$ cat src/rtl/matrix_pkg.sv
// Shared definitions for the matrix result streamer.
//   ELEM_W / MAX_ELEMS : element width and capacity of the packed result bus
//   ROW_* / COL_*      : bit positions of the rows/cols fields in res_dim
//   stream_state_e     : streamer FSM state encoding
package matrix_pkg;

    localparam int ELEM_W    = 16;
    localparam int MAX_ELEMS = 25;
    localparam int DATA_W    = ELEM_W * MAX_ELEMS;
    localparam int IDX_W     = 5;

    localparam int ROW_MSB = 5;
    localparam int ROW_LSB = 3;
    localparam int COL_MSB = 2;
    localparam int COL_LSB = 0;

    typedef enum logic [1:0] {
        ST_IDLE   = 2'd0,
        ST_STREAM = 2'd1,
        ST_ERR    = 2'd2
    } stream_state_e;

endpackage

$ cat src/rtl/mat_rc_counter.sv
// Row/column position counter for row-major streaming.
//   clk, rst_n : clock, asynchronous active-low reset
//   clear      : force position to (0,0); wins over advance
//   advance    : step one element; col wraps to 0 at cols-1 and row increments
//   rows, cols : dimensions of the result being walked
//   row, col   : current position
//   last       : current position is the final element (rows-1, cols-1)
module mat_rc_counter (
    input  logic       clk,
    input  logic       rst_n,
    input  logic       clear,
    input  logic       advance,
    input  logic [2:0] rows,
    input  logic [2:0] cols,
    output logic [2:0] row,
    output logic [2:0] col,
    output logic       last
);

    logic [2:0] row_q, row_d;
    logic [2:0] col_q, col_d;
    logic       col_end;

    assign col_end = (col_q == cols - 3'd1);

    always_comb begin
        row_d = row_q;
        col_d = col_q;
        if (clear) begin
            row_d = 3'd0;
            col_d = 3'd0;
        end else if (advance) begin
            if (col_end) begin
                col_d = 3'd0;
                row_d = row_q + 3'd1;
            end else begin
                col_d = col_q + 3'd1;
            end
        end
    end

    always_ff @(posedge clk or negedge rst_n) begin
        if (!rst_n) begin
            row_q <= 3'd0;
            col_q <= 3'd0;
        end else begin
            row_q <= row_d;
            col_q <= col_d;
        end
    end

    assign row  = row_q;
    assign col  = col_q;
    assign last = (row_q == rows - 3'd1) && col_end;

endmodule

$ cat src/rtl/matrix_result_streamer.sv
// Captures one finished matrix result and streams it row-major, one element
// per beat, over a valid/ready interface. Failed or malformed results are
// reported as a single error beat.
//   clk, rst_n          : clock, asynchronous active-low reset
//   res_done/res_error  : result strobe and its failure qualifier
//   res_data            : packed elements, element i at [i*ELEM_W +: ELEM_W]
//   res_dim             : [5:3] rows, [2:0] cols
//   busy                : a beat is pending (STREAM or ERR)
//   out_valid/out_ready : beat handshake
//   out_data/row/col    : current element and its position
//   out_last/out_error  : final beat of the result / error token
//   dropped             : a res_done arrived while busy and was ignored
//   dbg_state           : FSM state for observation
//
// Handshake: a beat transfers on a rising edge where out_valid && out_ready.
// While out_valid is high and out_ready low, every out_* signal is held.
module matrix_result_streamer
    import matrix_pkg::*;
(
    input  logic              clk,
    input  logic              rst_n,
    input  logic              res_done,
    input  logic              res_error,
    input  logic [DATA_W-1:0] res_data,
    input  logic [5:0]        res_dim,
    output logic              busy,
    output logic              out_valid,
    input  logic              out_ready,
    output logic [ELEM_W-1:0] out_data,
    output logic [2:0]        out_row,
    output logic [2:0]        out_col,
    output logic              out_last,
    output logic              out_error,
    output logic              dropped,
    output stream_state_e     dbg_state
);

    stream_state_e     state_q, state_d;
    logic [DATA_W-1:0] buf_q, buf_d;
    logic [2:0]        rows_q, rows_d;
    logic [2:0]        cols_q, cols_d;

    logic [2:0]        in_rows, in_cols;
    logic [5:0]        in_prod;
    logic              in_invalid;

    logic              cnt_clear, cnt_adv, cnt_last;
    logic [2:0]        cnt_row, cnt_col;
    logic [IDX_W-1:0]  elem_idx;

    logic              accept, accept_end, eval;

    assign in_rows = res_dim[ROW_MSB:ROW_LSB];
    assign in_cols = res_dim[COL_MSB:COL_LSB];
    // 6-bit product so 7x7 cannot wrap below MAX_ELEMS.
    assign in_prod = {3'b000, in_rows} * {3'b000, in_cols};
    assign in_invalid = res_error || (in_rows == 3'd0) || (in_cols == 3'd0)
                        || (in_prod > 6'(MAX_ELEMS));

    assign elem_idx = ({2'b00, cnt_row} * {2'b00, cols_q}) + {2'b00, cnt_col};

    mat_rc_counter u_rc (
        .clk     (clk),
        .rst_n   (rst_n),
        .clear   (cnt_clear),
        .advance (cnt_adv),
        .rows    (rows_q),
        .cols    (cols_q),
        .row     (cnt_row),
        .col     (cnt_col),
        .last    (cnt_last)
    );

    // Outputs are decoded from registered state so they fall to their
    // reset values the moment rst_n is asserted.
    always_comb begin
        busy      = (state_q != ST_IDLE);
        out_valid = busy;
        out_error = (state_q == ST_ERR);
        out_last  = out_error || ((state_q == ST_STREAM) && cnt_last);
        out_data  = '0;
        out_row   = 3'd0;
        out_col   = 3'd0;
        if (state_q == ST_STREAM) begin
            out_data = buf_q[int'(elem_idx) * ELEM_W +: ELEM_W];
            out_row  = cnt_row;
            out_col  = cnt_col;
        end
    end

    assign accept     = out_valid && out_ready;
    assign accept_end = accept && out_last;
    // A result arriving on the closing accept is taken as if idle, so the
    // next stream starts without a bubble.
    assign eval       = res_done && ((state_q == ST_IDLE) || accept_end);
    assign dropped    = res_done && busy && !accept_end;
    assign dbg_state  = state_q;

    always_comb begin
        state_d   = state_q;
        buf_d     = buf_q;
        rows_d    = rows_q;
        cols_d    = cols_q;
        cnt_clear = 1'b0;
        cnt_adv   = 1'b0;
        if (eval) begin
            cnt_clear = 1'b1;
            if (in_invalid) begin
                state_d = ST_ERR;
            end else begin
                state_d = ST_STREAM;
                buf_d   = res_data;
                rows_d  = in_rows;
                cols_d  = in_cols;
            end
        end else begin
            case (state_q)
                ST_STREAM: begin
                    if (accept) begin
                        if (cnt_last) begin
                            state_d   = ST_IDLE;
                            cnt_clear = 1'b1;
                        end else begin
                            cnt_adv = 1'b1;
                        end
                    end
                end
                ST_ERR: begin
                    if (accept) begin
                        state_d = ST_IDLE;
                    end
                end
                default: begin
                    state_d = ST_IDLE;
                end
            endcase
        end
    end

    always_ff @(posedge clk or negedge rst_n) begin
        if (!rst_n) begin
            state_q <= ST_IDLE;
            buf_q   <= '0;
            rows_q  <= 3'd0;
            cols_q  <= 3'd0;
        end else begin
            state_q <= state_d;
            buf_q   <= buf_d;
            rows_q  <= rows_d;
            cols_q  <= cols_d;
        end
    end

endmodule

$ cat config.mk
export PLATFORM = asap7
export DESIGN_NAME = matrix_result_streamer
export DESIGN_NICKNAME = d
export VERILOG_FILES = /design/src/rtl/matrix_pkg.sv /design/src/rtl/mat_rc_counter.sv /design/src/rtl/matrix_result_streamer.sv
export SDC_FILE = /design/constraint.sdc
export NUM_CORES = 1
export LEC_CHECK = 0
export BUFFER_PORTS_ARGS = -buffer_cell BUFx2_ASAP7_75t_R
export CAP_MARGIN = 20
export CORE_MARGIN = 1.5
export CORE_UTILIZATION = 52
export CORNER = TC
export DETAILED_ROUTE_END_ITERATION = 16
export GPL_TIMING_DRIVEN = 0
export PLACE_DENSITY = 0.8
export SYNTH_ARGS = -nofsm -noshare
export SYNTH_HDL_FRONTEND = slang
export SYNTH_HIERARCHICAL = 1
export SYNTH_MINIMUM_KEEP_SIZE = 0
export SYNTH_SLANG_ARGS = --single-unit
$ cat constraint.sdc
# times in ps, capacitances in fF
create_clock -name clk -period 550 [get_ports clk]
set_clock_uncertainty 15 [all_clocks]
set_input_delay 0 -clock clk [delete_from_list [all_inputs] [get_ports clk]]
set_output_delay 0 -clock clk [all_outputs]
set_load 10 [all_outputs]
$ cat asap7_excerpts/config.mk
# Some lines of asap7/config.mk
# The design's config.mk overrides what is set with ?=.
export DONT_USE_CELLS          = *x1p*_ASAP7* *xp*_ASAP7*
export DONT_USE_CELLS          += SDF* ICG*
export MIN_ROUTING_LAYER       ?= M2
export MIN_CLK_ROUTING_LAYER   ?= M4
export MAX_ROUTING_LAYER       ?= M7
$ cat asap7_excerpts/tech.lef
# Some lines of asap7/lef/asap7_tech_1x_201209.lef
LAYER M1
  TYPE ROUTING ;
  DIRECTION VERTICAL ;
  PITCH 0.036 ;
  WIDTH 0.018 ;
END M1
LAYER M2
  TYPE ROUTING ;
  DIRECTION HORIZONTAL ;
  WIDTH 0.018 ;
  PITCH 0.045 0.036 ;
END M2
LAYER M3
  TYPE ROUTING ;
  DIRECTION VERTICAL ;
  PITCH 0.036 ;
  WIDTH 0.018 ;
END M3
LAYER M4
  TYPE ROUTING ;
  DIRECTION HORIZONTAL ;
  PITCH 0.048 ;
  WIDTH 0.024 ;
END M4
LAYER M5
  TYPE ROUTING ;
  DIRECTION VERTICAL ;
  PITCH 0.048 ;
  WIDTH 0.024 ;
END M5
LAYER M6
  TYPE ROUTING ;
  DIRECTION HORIZONTAL ;
  PITCH 0.064 ;
  WIDTH 0.032 ;
END M6
LAYER M7
  TYPE ROUTING ;
  DIRECTION VERTICAL ;
  PITCH 0.064 ;
  WIDTH 0.032 ;
  TYPE ROUTING ;
  DIRECTION VERTICAL ;
END M7
# Some lines of asap7/lef/asap7sc7p5t_28_R_1x_220121a.lef
SITE asap7sc7p5t
  CLASS CORE ;
  SIZE 0.054 BY 0.270 ;
END asap7sc7p5t
$ cat asap7_excerpts/setRC.tcl
# Some lines of asap7/setRC.tcl
# Resistance in kohm and capacitance in fF, per um of wire. Final timing uses extracted values instead.
set_layer_rc -layer M2 -resistance 4.62311E-02 -capacitance 1.84542E-01
set_layer_rc -layer M3 -resistance 3.63251E-02 -capacitance 1.53955E-01
set_layer_rc -layer M4 -resistance 2.03083E-02 -capacitance 1.89434E-01
set_layer_rc -layer M5 -resistance 1.93005E-02 -capacitance 1.71593E-01
set_layer_rc -layer M6 -resistance 1.18619E-02 -capacitance 1.76146E-01
set_layer_rc -layer M7 -resistance 1.25311E-02 -capacitance 1.47030E-01
set_wire_rc -signal -resistance 3.23151E-02 -capacitance 1.73323E-01
set_wire_rc -clock -resistance 5.13971E-02 -capacitance 1.44549E-01
$ cat asap7_excerpts/cells.lib
/* Excerpt of the cell library that the flow read, with its values unchanged. Cells: for some kinds
   of gate, the type with the most total area after synthesis. Some cells of the worst setup path
   after layout are included. Delay tables are given for some arcs of that path. Where several
   tables fit an arc's edges, the slowest sets its delay; tables that set no delay on this path are
   left out. All files have the units and conditions of the first. Other cells, attributes and
   tables are omitted. */
/* asap7/lib/NLDM/asap7sc7p5t_AO_RVT_TT_nldm_211120.lib.gz */
library (asap7sc7p5t_AO_RVT_TT_nldm_211120) {
  delay_model : table_lookup;
  capacitive_load_unit (1,ff);
  leakage_power_unit : "1pW";
  time_unit : "1ps";
  voltage_unit : "1V";
  nom_temperature : 25;
  nom_voltage : 0.7;
  operating_conditions (PVT_0P7V_25C) {
    process : 1;
    temperature : 25;
    voltage : 0.7;
  }
  lu_table_template (delay_template_7x7_x1) {
    variable_1 : input_net_transition;
    variable_2 : total_output_net_capacitance;
  }
  cell (AO21x1_ASAP7_75t_R) {
    area : 0.08748;
    leakage_power () {
      value : 121.333;
    }
    pin (Y) {
      direction : output;
      function : "(A1 * A2) + (B)";
      max_capacitance : 46.08;
    }
    pin (A1) {
      direction : input;
      capacitance : 0.556025;
      rise_capacitance : 0.556025;
      fall_capacitance : 0.547479;
    }
    pin (A2) {
      direction : input;
      capacitance : 0.57002;
      rise_capacitance : 0.57002;
      fall_capacitance : 0.56961;
    }
    pin (B) {
      direction : input;
      capacitance : 0.570737;
      rise_capacitance : 0.56451;
      fall_capacitance : 0.570737;
    }
  }
  cell (AO221x1_ASAP7_75t_R) {
    area : 0.1458;
    pin (Y) {
      direction : output;
      function : "(A1 * A2) + (B1 * B2) + (C)";
      max_capacitance : 46.08;
      timing () {
        related_pin : "C";
        timing_sense : positive_unate;
        timing_type : combinational;
        when : "(A1 * !A2 * B1 * !B2)";
        cell_fall (delay_template_7x7_x1) {
          index_1 ("5, 10, 20, 40, 80, 160, 320");
          index_2 ("0.72, 1.44, 2.88, 5.76, 11.52, 23.04, 46.08");
          values ( \
            "29.3357, 32.9187, 38.8571, 49.1869, 68.3254, 105.827, 180.539", \
            "30.5744, 34.1732, 40.1273, 50.4464, 69.597, 107.093, 181.801", \
            "33.0316, 36.6469, 42.5917, 52.9165, 72.0667, 109.566, 184.281", \
            "37.7708, 41.3825, 47.3508, 57.5929, 76.772, 114.264, 188.982", \
            "45.1711, 48.9458, 55.1423, 65.6682, 84.9871, 122.51, 197.221", \
            "55.6067, 59.6719, 66.0975, 76.8383, 96.315, 134.085, 208.878", \
            "70.2011, 74.6807, 81.5841, 92.6948, 112.337, 150.068, 225.149" \
          );
        }
      }
    }
    pin (A1) {
      direction : input;
      capacitance : 0.47191;
      rise_capacitance : 0.464921;
      fall_capacitance : 0.47191;
    }
    pin (A2) {
      direction : input;
      capacitance : 0.437606;
      rise_capacitance : 0.435392;
      fall_capacitance : 0.437606;
    }
    pin (B1) {
      direction : input;
      capacitance : 0.517836;
      rise_capacitance : 0.517645;
      fall_capacitance : 0.517836;
    }
    pin (B2) {
      direction : input;
      capacitance : 0.484954;
      rise_capacitance : 0.484954;
      fall_capacitance : 0.479405;
    }
    pin (C) {
      direction : input;
      capacitance : 0.481658;
      rise_capacitance : 0.475252;
      fall_capacitance : 0.481658;
    }
  }
}
/* asap7/lib/NLDM/asap7sc7p5t_INVBUF_RVT_TT_nldm_220122.lib.gz */
library (asap7sc7p5t_INVBUF_RVT_TT_nldm_211120) {
  lu_table_template (delay_template_7x7_x1) {
    variable_1 : input_net_transition;
    variable_2 : total_output_net_capacitance;
  }
  cell (BUFx2_ASAP7_75t_R) {
    area : 0.0729;
    leakage_power () {
      value : 136.426;
    }
    pin (Y) {
      direction : output;
      function : "A";
      max_capacitance : 92.16;
    }
    pin (A) {
      direction : input;
      capacitance : 0.534279;
      rise_capacitance : 0.534279;
      fall_capacitance : 0.53423;
    }
  }
  cell (BUFx6f_ASAP7_75t_R) {
    area : 0.1458;
    pin (Y) {
      direction : output;
      function : "A";
      max_capacitance : 184.32;
      timing () {
        related_pin : "A";
        timing_sense : positive_unate;
        timing_type : combinational;
        cell_fall (delay_template_7x7_x1) {
          index_1 ("5, 10, 20, 40, 80, 160, 320");
          index_2 ("2.88, 5.76, 11.52, 23.04, 46.08, 92.16, 184.32");
          values ( \
            "15.8558, 18.1043, 21.8641, 28.5753, 41.4033, 66.7055, 117.228", \
            "17.6858, 19.9362, 23.7036, 30.4251, 43.2495, 68.5685, 119.083", \
            "21.2604, 23.4789, 27.2467, 33.9522, 46.7578, 72.028, 122.543", \
            "27.2737, 29.6023, 33.501, 40.2615, 53.0502, 78.4474, 128.971", \
            "35.5785, 38.1133, 42.1747, 49.1103, 61.9839, 87.2891, 137.748", \
            "46.8189, 49.6562, 54.0969, 61.3466, 74.2953, 99.6163, 150.213", \
            "62.2754, 65.5446, 70.569, 78.3292, 91.6669, 116.761, 167" \
          );
        }
      }
    }
    pin (A) {
      direction : input;
      capacitance : 1.20287;
      rise_capacitance : 1.20169;
      fall_capacitance : 1.20287;
    }
  }
}
/* asap7/lib/NLDM/asap7sc7p5t_SEQ_RVT_TT_nldm_220123.lib */
library (asap7sc7p5t_SEQ_RVT_TT_nldm_220123) {
  cell (DFFASRHQNx1_ASAP7_75t_R) {
    area : 0.37908;
    leakage_power () {
      value : 288.555;
    }
    pin (QN) {
      direction : output;
      function : "IQN";
      max_capacitance : 46.08;
    }
    pin (CLK) {
      direction : input;
      capacitance : 0.462899;
      rise_capacitance : 0.462899;
      fall_capacitance : 0.461096;
    }
    pin (D) {
      direction : input;
      capacitance : 0.561679;
      rise_capacitance : 0.561679;
      fall_capacitance : 0.558755;
    }
    pin (RESETN) {
      direction : input;
      capacitance : 0.73979;
      rise_capacitance : 0.73979;
      fall_capacitance : 0.737324;
    }
    pin (SETN) {
      direction : input;
      capacitance : 1.07945;
      rise_capacitance : 1.07724;
      fall_capacitance : 1.07945;
    }
    ff (IQN,IQNN) {
      clear : "!SETN";
      clocked_on : "CLK";
      next_state : "!D";
      preset : "!RESETN";
    }
  }
}
/* asap7/lib/NLDM/asap7sc7p5t_SIMPLE_RVT_TT_nldm_211120.lib.gz */
library (asap7sc7p5t_SIMPLE_RVT_TT_nldm_211120) {
  lu_table_template (delay_template_7x7_x1) {
    variable_1 : input_net_transition;
    variable_2 : total_output_net_capacitance;
  }
  cell (AND2x2_ASAP7_75t_R) {
    area : 0.08748;
    leakage_power () {
      value : 149.786;
    }
    pin (Y) {
      direction : output;
      function : "(A * B)";
      max_capacitance : 92.16;
    }
    pin (A) {
      direction : input;
      capacitance : 0.483326;
      rise_capacitance : 0.483326;
      fall_capacitance : 0.470103;
    }
    pin (B) {
      direction : input;
      capacitance : 0.526322;
      rise_capacitance : 0.526025;
      fall_capacitance : 0.526322;
    }
  }
  cell (FAx1_ASAP7_75t_R) {
    area : 0.20412;
    pin (CON) {
      direction : output;
      function : "(!A * !B) + (!A * !CI) + (!B * !CI)";
      max_capacitance : 46.08;
    }
    pin (SN) {
      direction : output;
      function : "(A * B * !CI) + (A * !B * CI) + (!A * B * CI) + (!A * !B * !CI)";
      max_capacitance : 46.08;
      timing () {
        related_pin : "CI";
        timing_sense : non_unate;
        timing_type : combinational;
        cell_rise (delay_template_7x7_x1) {
          index_1 ("5, 10, 20, 40, 80, 160, 320");
          index_2 ("0.72, 1.44, 2.88, 5.76, 11.52, 23.04, 46.08");
          values ( \
            "34.3885, 47.2193, 72.7181, 123.609, 225.25, 428.707, 835.12", \
            "35.89, 48.6914, 74.2647, 125.187, 226.877, 430.037, 836.721", \
            "38.7299, 51.8091, 77.2825, 128.524, 230.091, 433.257, 839.835", \
            "44.0567, 57.8318, 83.7153, 134.337, 236.245, 439.271, 845.92", \
            "52.5308, 67.8266, 96.0809, 147.543, 248.952, 453.355, 860.197", \
            "63.9024, 82.0724, 114.234, 171.471, 275.354, 477.231, 886.614", \
            "78.4557, 100.234, 139.526, 206.513, 322.354, 530.306, 940.816" \
          );
        }
      }
    }
    pin (A) {
      direction : input;
      capacitance : 1.82696;
      rise_capacitance : 1.82329;
      fall_capacitance : 1.82696;
    }
    pin (B) {
      direction : input;
      capacitance : 1.99671;
      rise_capacitance : 1.99586;
      fall_capacitance : 1.99671;
    }
    pin (CI) {
      direction : input;
      capacitance : 1.49446;
      rise_capacitance : 1.4923;
      fall_capacitance : 1.49446;
    }
  }
  cell (NOR2x1_ASAP7_75t_R) {
    area : 0.08748;
    leakage_power () {
      value : 82.0628;
    }
    pin (Y) {
      direction : output;
      function : "(!A * !B)";
      max_capacitance : 46.08;
    }
    pin (A) {
      direction : input;
      capacitance : 1.00136;
      rise_capacitance : 0.963743;
      fall_capacitance : 1.00136;
    }
    pin (B) {
      direction : input;
      capacitance : 1.01718;
      rise_capacitance : 1.01718;
      fall_capacitance : 1.01471;
    }
  }
}
# Word-level counts from Yosys, hierarchy flattened
# Cells that the tools add are included.
# word_totals
ff_bits	414
elab_cells	68
out_inout_bits	29
in_bits	411
# classes
n_mux	23
add_sub_neg	5
order_cmp	1
multipliers	2
n_bitwise	1
shifts	1
n_reduce_logical	22
n_eq_ne	7
# ops
operator	n
$shiftx A400 B10 Y16	1
$mux W3	8
$mux W16	1
$mux W2	5
$mux W1	8
$logic_and A1 B1 Y1	7
$add A3 B1 Y3 const B	2
$eq A3 B3 Y1	2
$gt A6 B5 Y1 const B	1
$logic_not A3 Y1	2
$mul A3 B3 Y6	1
$ne A3 B3 Y1 const B	2
$reduce_bool A2 Y1	3
$sub A3 B1 Y3 const B	2
$add A5 B3 Y5	1
$logic_or A1 B1 Y1	5
$mul A3 B3 Y5	1
$pmux W2 S2	1
$reduce_and A2 Y1	2
$ne A3 B1 Y1 const B	1
$reduce_and A3 Y1	1
$eq A2 B1 Y1 const B	1
$eq A2 B2 Y1 const B	1
$logic_not A2 Y1	1
2 further kinds	2

# Logic depth before layout (Yosys ltp)
# logic_depth
depth_word	11
mapped_depth	16
depth_no_buf	15

# By module
# The synthesis kept the hierarchy.
# by_module_without_submodules
mod	seq_area_each_um2	cells_each	area_per_inst_um2	instances
matrix_result_streamer	154.665	2139	314.243	1
mat_rc_counter	2.274	60	7.334	1

# Least setup slack after synthesis
# No wires, ideal clock.
# synth_path
path_type	register -> output
start	register u_rc.row_q[0], in the netlist u_rc/row[0]
end	output out_data[0]
slack_ps	-66.2
t_arrival_ps	601.2
t_required_ps	535.0
path_buffers	4
stages_incl_launch_ff	16
cell_sequence	DFFASRHQNx1 INVx1 BUFx2 OA211x2 NOR2x1 XNOR2x2 FAx1 INVx1 FAx1 INVx1 BUFx2 BUFx2 BUFx2 OA211x2 OR3x1 AOI221x1
# synth_between
elab_chain_len	4
# synth_lines
item	line	rtl
start, declared	mat_rc_counter.sv:20	logic [2:0] row_q, row_d;
start signal, assigned	mat_rc_counter.sv:47	row_q <= row_d;
$mul A3 B3 Y5	matrix_result_streamer.sv:60	assign elem_idx = ({2'b00, cnt_row} * {2'b00, cols_q}) + {2'b00, cnt_col};
$add A5 B3 Y5	matrix_result_streamer.sv:60	
$shiftx A400 B10 Y16	matrix_result_streamer.sv:85	out_data = buf_q[int'(elem_idx) * ELEM_W +: ELEM_W];
$mux W16	matrix_result_streamer.sv:84	if (state_q == ST_STREAM) begin
end, declared	matrix_result_streamer.sv:29	output logic [ELEM_W-1:0] out_data,
# No other way between the ends.

# Worst setup path after layout
# layout_path
start	register u_rc.row_q[1], in the netlist u_rc/row[1]
end	output out_data[15]
# Same word-level chain as after synthesis.

# The excerpt's cells in the synthesized netlist
# synth_cell_usage
cell	n	area_um2
DFFASRHQNx1	414	156.939
AO21x1	520	45.490
NOR2x1	422	36.917
BUFx2	169	12.320
AND2x2	130	11.372
AO221x1	77	11.227
FAx1	3	0.612
BUFx6f	4	0.583
types not in the excerpt (35)	460	46.117
total	2199	321.576

# Slew, load and delay along the final worst setup path
# Loads are pin plus wire capacitance. Wire resistance can move a delay away from a plain table lookup.
# layout_path_start
path_type	register -> output
launch_clk_at_ps	99.0
# layout_arcs
cell	pins	edges	input_wire_delay_ps	input_transition_ps	output_load_fF	cell_delay_ps	t_out_ps
DFFASRHQNx1	CLK->QN	rise->rise	0.0	16.6	2.11	64.3	163.2
INVx2	A->Y	rise->fall	0.3	33.0	4.01	18.0	181.6
BUFx6f	A->Y	fall->fall	0.4	21.8	1.36	20.6	202.6
OA211x2	B->Y	fall->fall	0.1	6.4	1.27	35.1	237.8
NOR2x1	B->Y	fall->rise	0.2	14.7	1.27	13.4	251.3
XNOR2x2	A->Y	rise->fall	0.1	16.8	1.65	38.0	289.5
FAx1	CI->SN	fall->rise	0.1	12.7	0.72	36.6	326.2
INVx1	A->Y	rise->fall	0.1	35.8	2.19	20.1	346.3
FAx1	A->CON	fall->rise	0.3	23.6	2.04	35.4	382.0
FAx1	CON->SN	rise->fall	0.0	54.9	0.83	21.2	403.2
BUFx3	A->Y	fall->fall	0.1	30.0	6.13	30.2	433.5
INVx4	A->Y	fall->rise	3.0	22.3	5.41	14.8	451.3
BUFx6f	A->Y	rise->rise	0.6	18.1	7.89	22.4	474.3
NAND2x1	B->Y	rise->fall	1.3	17.4	0.49	8.8	484.4
OA211x2	C->Y	fall->fall	0.0	10.3	1.13	37.8	522.3
AO221x1	C->Y	fall->fall	0.2	14.2	1.22	34.0	556.5
OA211x2	B->Y	fall->fall	0.2	15.9	2.78	42.3	598.9
OR3x1	B->Y	fall->fall	0.7	20.5	0.82	31.5	631.2
AND4x2	A->Y	fall->fall	0.1	13.1	1.77	20.0	651.2
BUFx6f	A->Y	fall->fall	0.3	10.7	11.45	22.3	673.8
# layout_capture
t_arrival_ps	676.7
t_required_ps	535.0
slack_ps	-141.7

==> impl_results.md <==
- Fmax: 1450 MHz
- CTS HTree Levels: 1
- # setup viols final: 17
- Setup crit start kind: flop
- Final Hold Viols: 256
- Synth async-reset ratio: 100%
- Ratio of cells with drive above 1 in the final layout: 53.2%
- Synth top area share: ~50%
- Starting Density: 52.7%
- Die Ht: ~28 um
- Port bufs: 439
- Slew Limit Fails: 0
- Status: complete, but fails checks
- Ys flop type: DFFASRHQNx1
- CTS tree: done
- Core footprint: 610 um2
- Sequential share of the synthesized area: 48.8%
- Failing checks: hold timing, setup timing
- Grt ovf: 0
- CTS clk-pin slew, worst paths: 19 ps
- Required @ worst endpoint: 535 ps
- Netlist cell types: 43
- Power per cell area: 11600 nW/um2
- Detailed placement HPWL: 8780 um
- Area leader, netlist: DFFASRHQNx1
- Worst setup margin: -142 ps
- Crit end category: output pin
- DR DRC count: 0
- Max cap viols: 0
- Inst Count DP: 3236
- Area contributors post-synth: DFFASRHQNx1, AO21x1, NOR2x1
- Total track usage: 18.2%
- Crit path kind: reg -> out
- Global-route wire length before repair: between 15000 and 20000 um
- RSZ-0062 raised after global routing: yes
- WL per Instance: 3.15 um
- Routed wire length: roughly 15000 um
- Largest net degree at the start of global routing: 94
- Clk sinks: 414
- Number of synthesized register bits: 414
- Tcrit/Tclk final: 126%
- Crit path DAT: 677 ps
- Hold crit path type: in -> reg
- Syn-to-layout area delta: 56.0%
- Final Critical Period: just under 700 ps
- YS warnings: 33
- Top-count cell post-synth: AO21x1
- CTS root buf: BUFx8
- Clk Latency, worst-skew pair: 102 ps
- Synth top cells by count: AO21x1, NOR2x1, DFFASRHQNx1, BUFx2, AND2x2
- DR vias: 37200
- GRT busiest layer: M2
- IO Pins: 440
- DIE WIDTH: approximately 28 um
- GR Util M2: 37.1%
- Hold Slack: -63.3 ps
- M4 Resource Use GR: under 10%
- Synthesized area: 322 um2
- Total CTS buffers: 24
- Final Core Density: between 80% and 90%
- Fin nets: 4972
- Leakage: ~0.38 uW
- Worst-margin pin slew: 185 ps
- Via density: roughly 7.8
- Cells after synthesis: 2199
- Crit-path max FO: 5
- Num rows: 91
- Synthesized area per cell: ~0.15 um2
- Vias in the first global route: 28300
- M3 usage: a little under two fifths
- CTS Buffer Depth: 3
- Total power: 5810 uW
- Post-DRT Antenna Nets: 0
- GPL Wtd Cong: 0.660
- Worst slew margin relative to its limit: 42.3%
- Non-Filler Instances: 4754
- Initial DRT Pass Iterations: 5
- Peak VDD IR: approximately 4.8 mV
- DR iter-0 viols: 1351
- # diodes: 0
- Die area: 777 um2
-- layout make-up --
cell class / count / area (um2)
buffer: 188 / 17.8
clock inverter: 6 / 1.05
inverter: 57 / 2.80
multi-input combinational: 1537 / 147
sequential: 414 / 157
clock buffer: 34 / 8.79
timing repair buffer: 1922 / 144
fill: 2136 / 109
tap: 182 / 5.31
tie: 414 / 18.1
-- where the power goes --
part	internal (uW)	switching (uW)	total, uW	leakage [uW]
Sequential	1530	410	1940	0.0703
Combinational	1570	1630	3200	0.296
Clock	341	340	681	0.0144
Total	3430	2380	5810	0.381
-- per-stage QoR --
step	area (um2)	setup TNS [ps]	hold slack, ps	worst slack [ps]
after detailed placement	379	-3963	4.49	-169
after CTS	443	-2030	-93.2	-134
final	502	-2116	-63.3	-142
after floorplan	340	-510	-36.2	-33.6
after global routing	502	-2375	-65.4	-157
after global placement	377	-86216	9.60	-227
-- metal layers --
| metal | vias to the layer above | routed length (um) | part of all wire [%] |
|---|---|---|---|
| M5 | 80 | 1240 | 8.3 |
| M3 | 5586 | 7210 | 48 |
| M1 | 11900 | - | - |
| M2 | 18600 | 3410 | 23 |
| M7 | - | 11 | 0.073 |
| M6 | 4 | 63 | 0.42 |
| M4 | 1049 | 3040 | 20 |
-- final timing paths --
| path | to | cells after the start | from | slack, ps |
|---|---|---|---|---|
| max | out_data[15] | 18 | u_rc/row[1] | -142 |
| min in group asynchronous | buf_q[289] | 8 | rst_n | 7 |
| max reg2reg | buf_q[124] | 17 | cols_q[1] | -2 |
| min | buf_q[109] | 4 | res_data[109] | -63 |
| min reg2reg | buf_q[234] | 2 | buf_q[234] | 61 |
| max in group asynchronous | buf_q[119] | 9 | rst_n | 351 |
-- flip-flops by register name, summed over array words and instances, names as in the netlist --
name,count
dbg_state,2
u_rc/col,3
buf_q,400
u_rc/row,3
rows_q,3
cols_q,3
-- worst max-delay path, stage by stage, from the launching register on --
cell	delay, ps
DFFASRHQNx1	64
INVx2	18
BUFx6f	21
OA211x2	35
NOR2x1	13
XNOR2x2	38
FAx1	37
INVx1	20
FAx1	57
BUFx3	30
INVx4	15
BUFx6f	22
NAND2x1	9
OA211x2	38
AO221x1	34
OA211x2	42
OR3x1	32
AND4x2	20
BUFx6f	22
-- placed cells by master, fill, tap and decap left out, types with 4 or more instances in the layout --
cell type	n
BUFx12f	5
AO221x1	77
AND4x1	10
NOR2x1	420
AO21x1	520
OA21x2	10
AND2x2	129
XNOR2x2	7
BUFx2	1972
OAI22x1	4
AND3x1	69
BUFx8	10
INVx1	46
AO222x2	5
BUFx24	4
OR4x1	8
DFFASRHQNx1	414
INVx2	7
OR3x1	34
NAND2x1	54
AO211x2	4
TIEHIx1	414
OAI21x1	41
OA211x2	67
AND5x1	7
OR5x1	7
OA31x2	4
AND4x2	5
BUFx16f	21
INVx3	4
BUFx4f	11
BUFx6f	42
OR2x2	18
BUFx3	74
AOI21x1	8
-- cells by family after synthesis --
kind of cell | count (synthesis) | share of synthesized area, %
simple gates | 773 | 21.4
flops | 414 | 48.8
xor+xnor | 10 | 0.499
compound gates | 750 | 23.6
other cells | 2 | 0.0272
buf+inv | 246 | 5.43
fa+ha+maj | 4 | 0.231
-- what timing repair did --
action	4_1_cts	5_1_grt
gates cloned	3	0
hold endpoints to repair	653	414
endpoints found under the setup margin	343	417
hold buffers	661	793
pin swaps	16	8
setup buffers	20	2
Power figures use the tool's default switching activity.
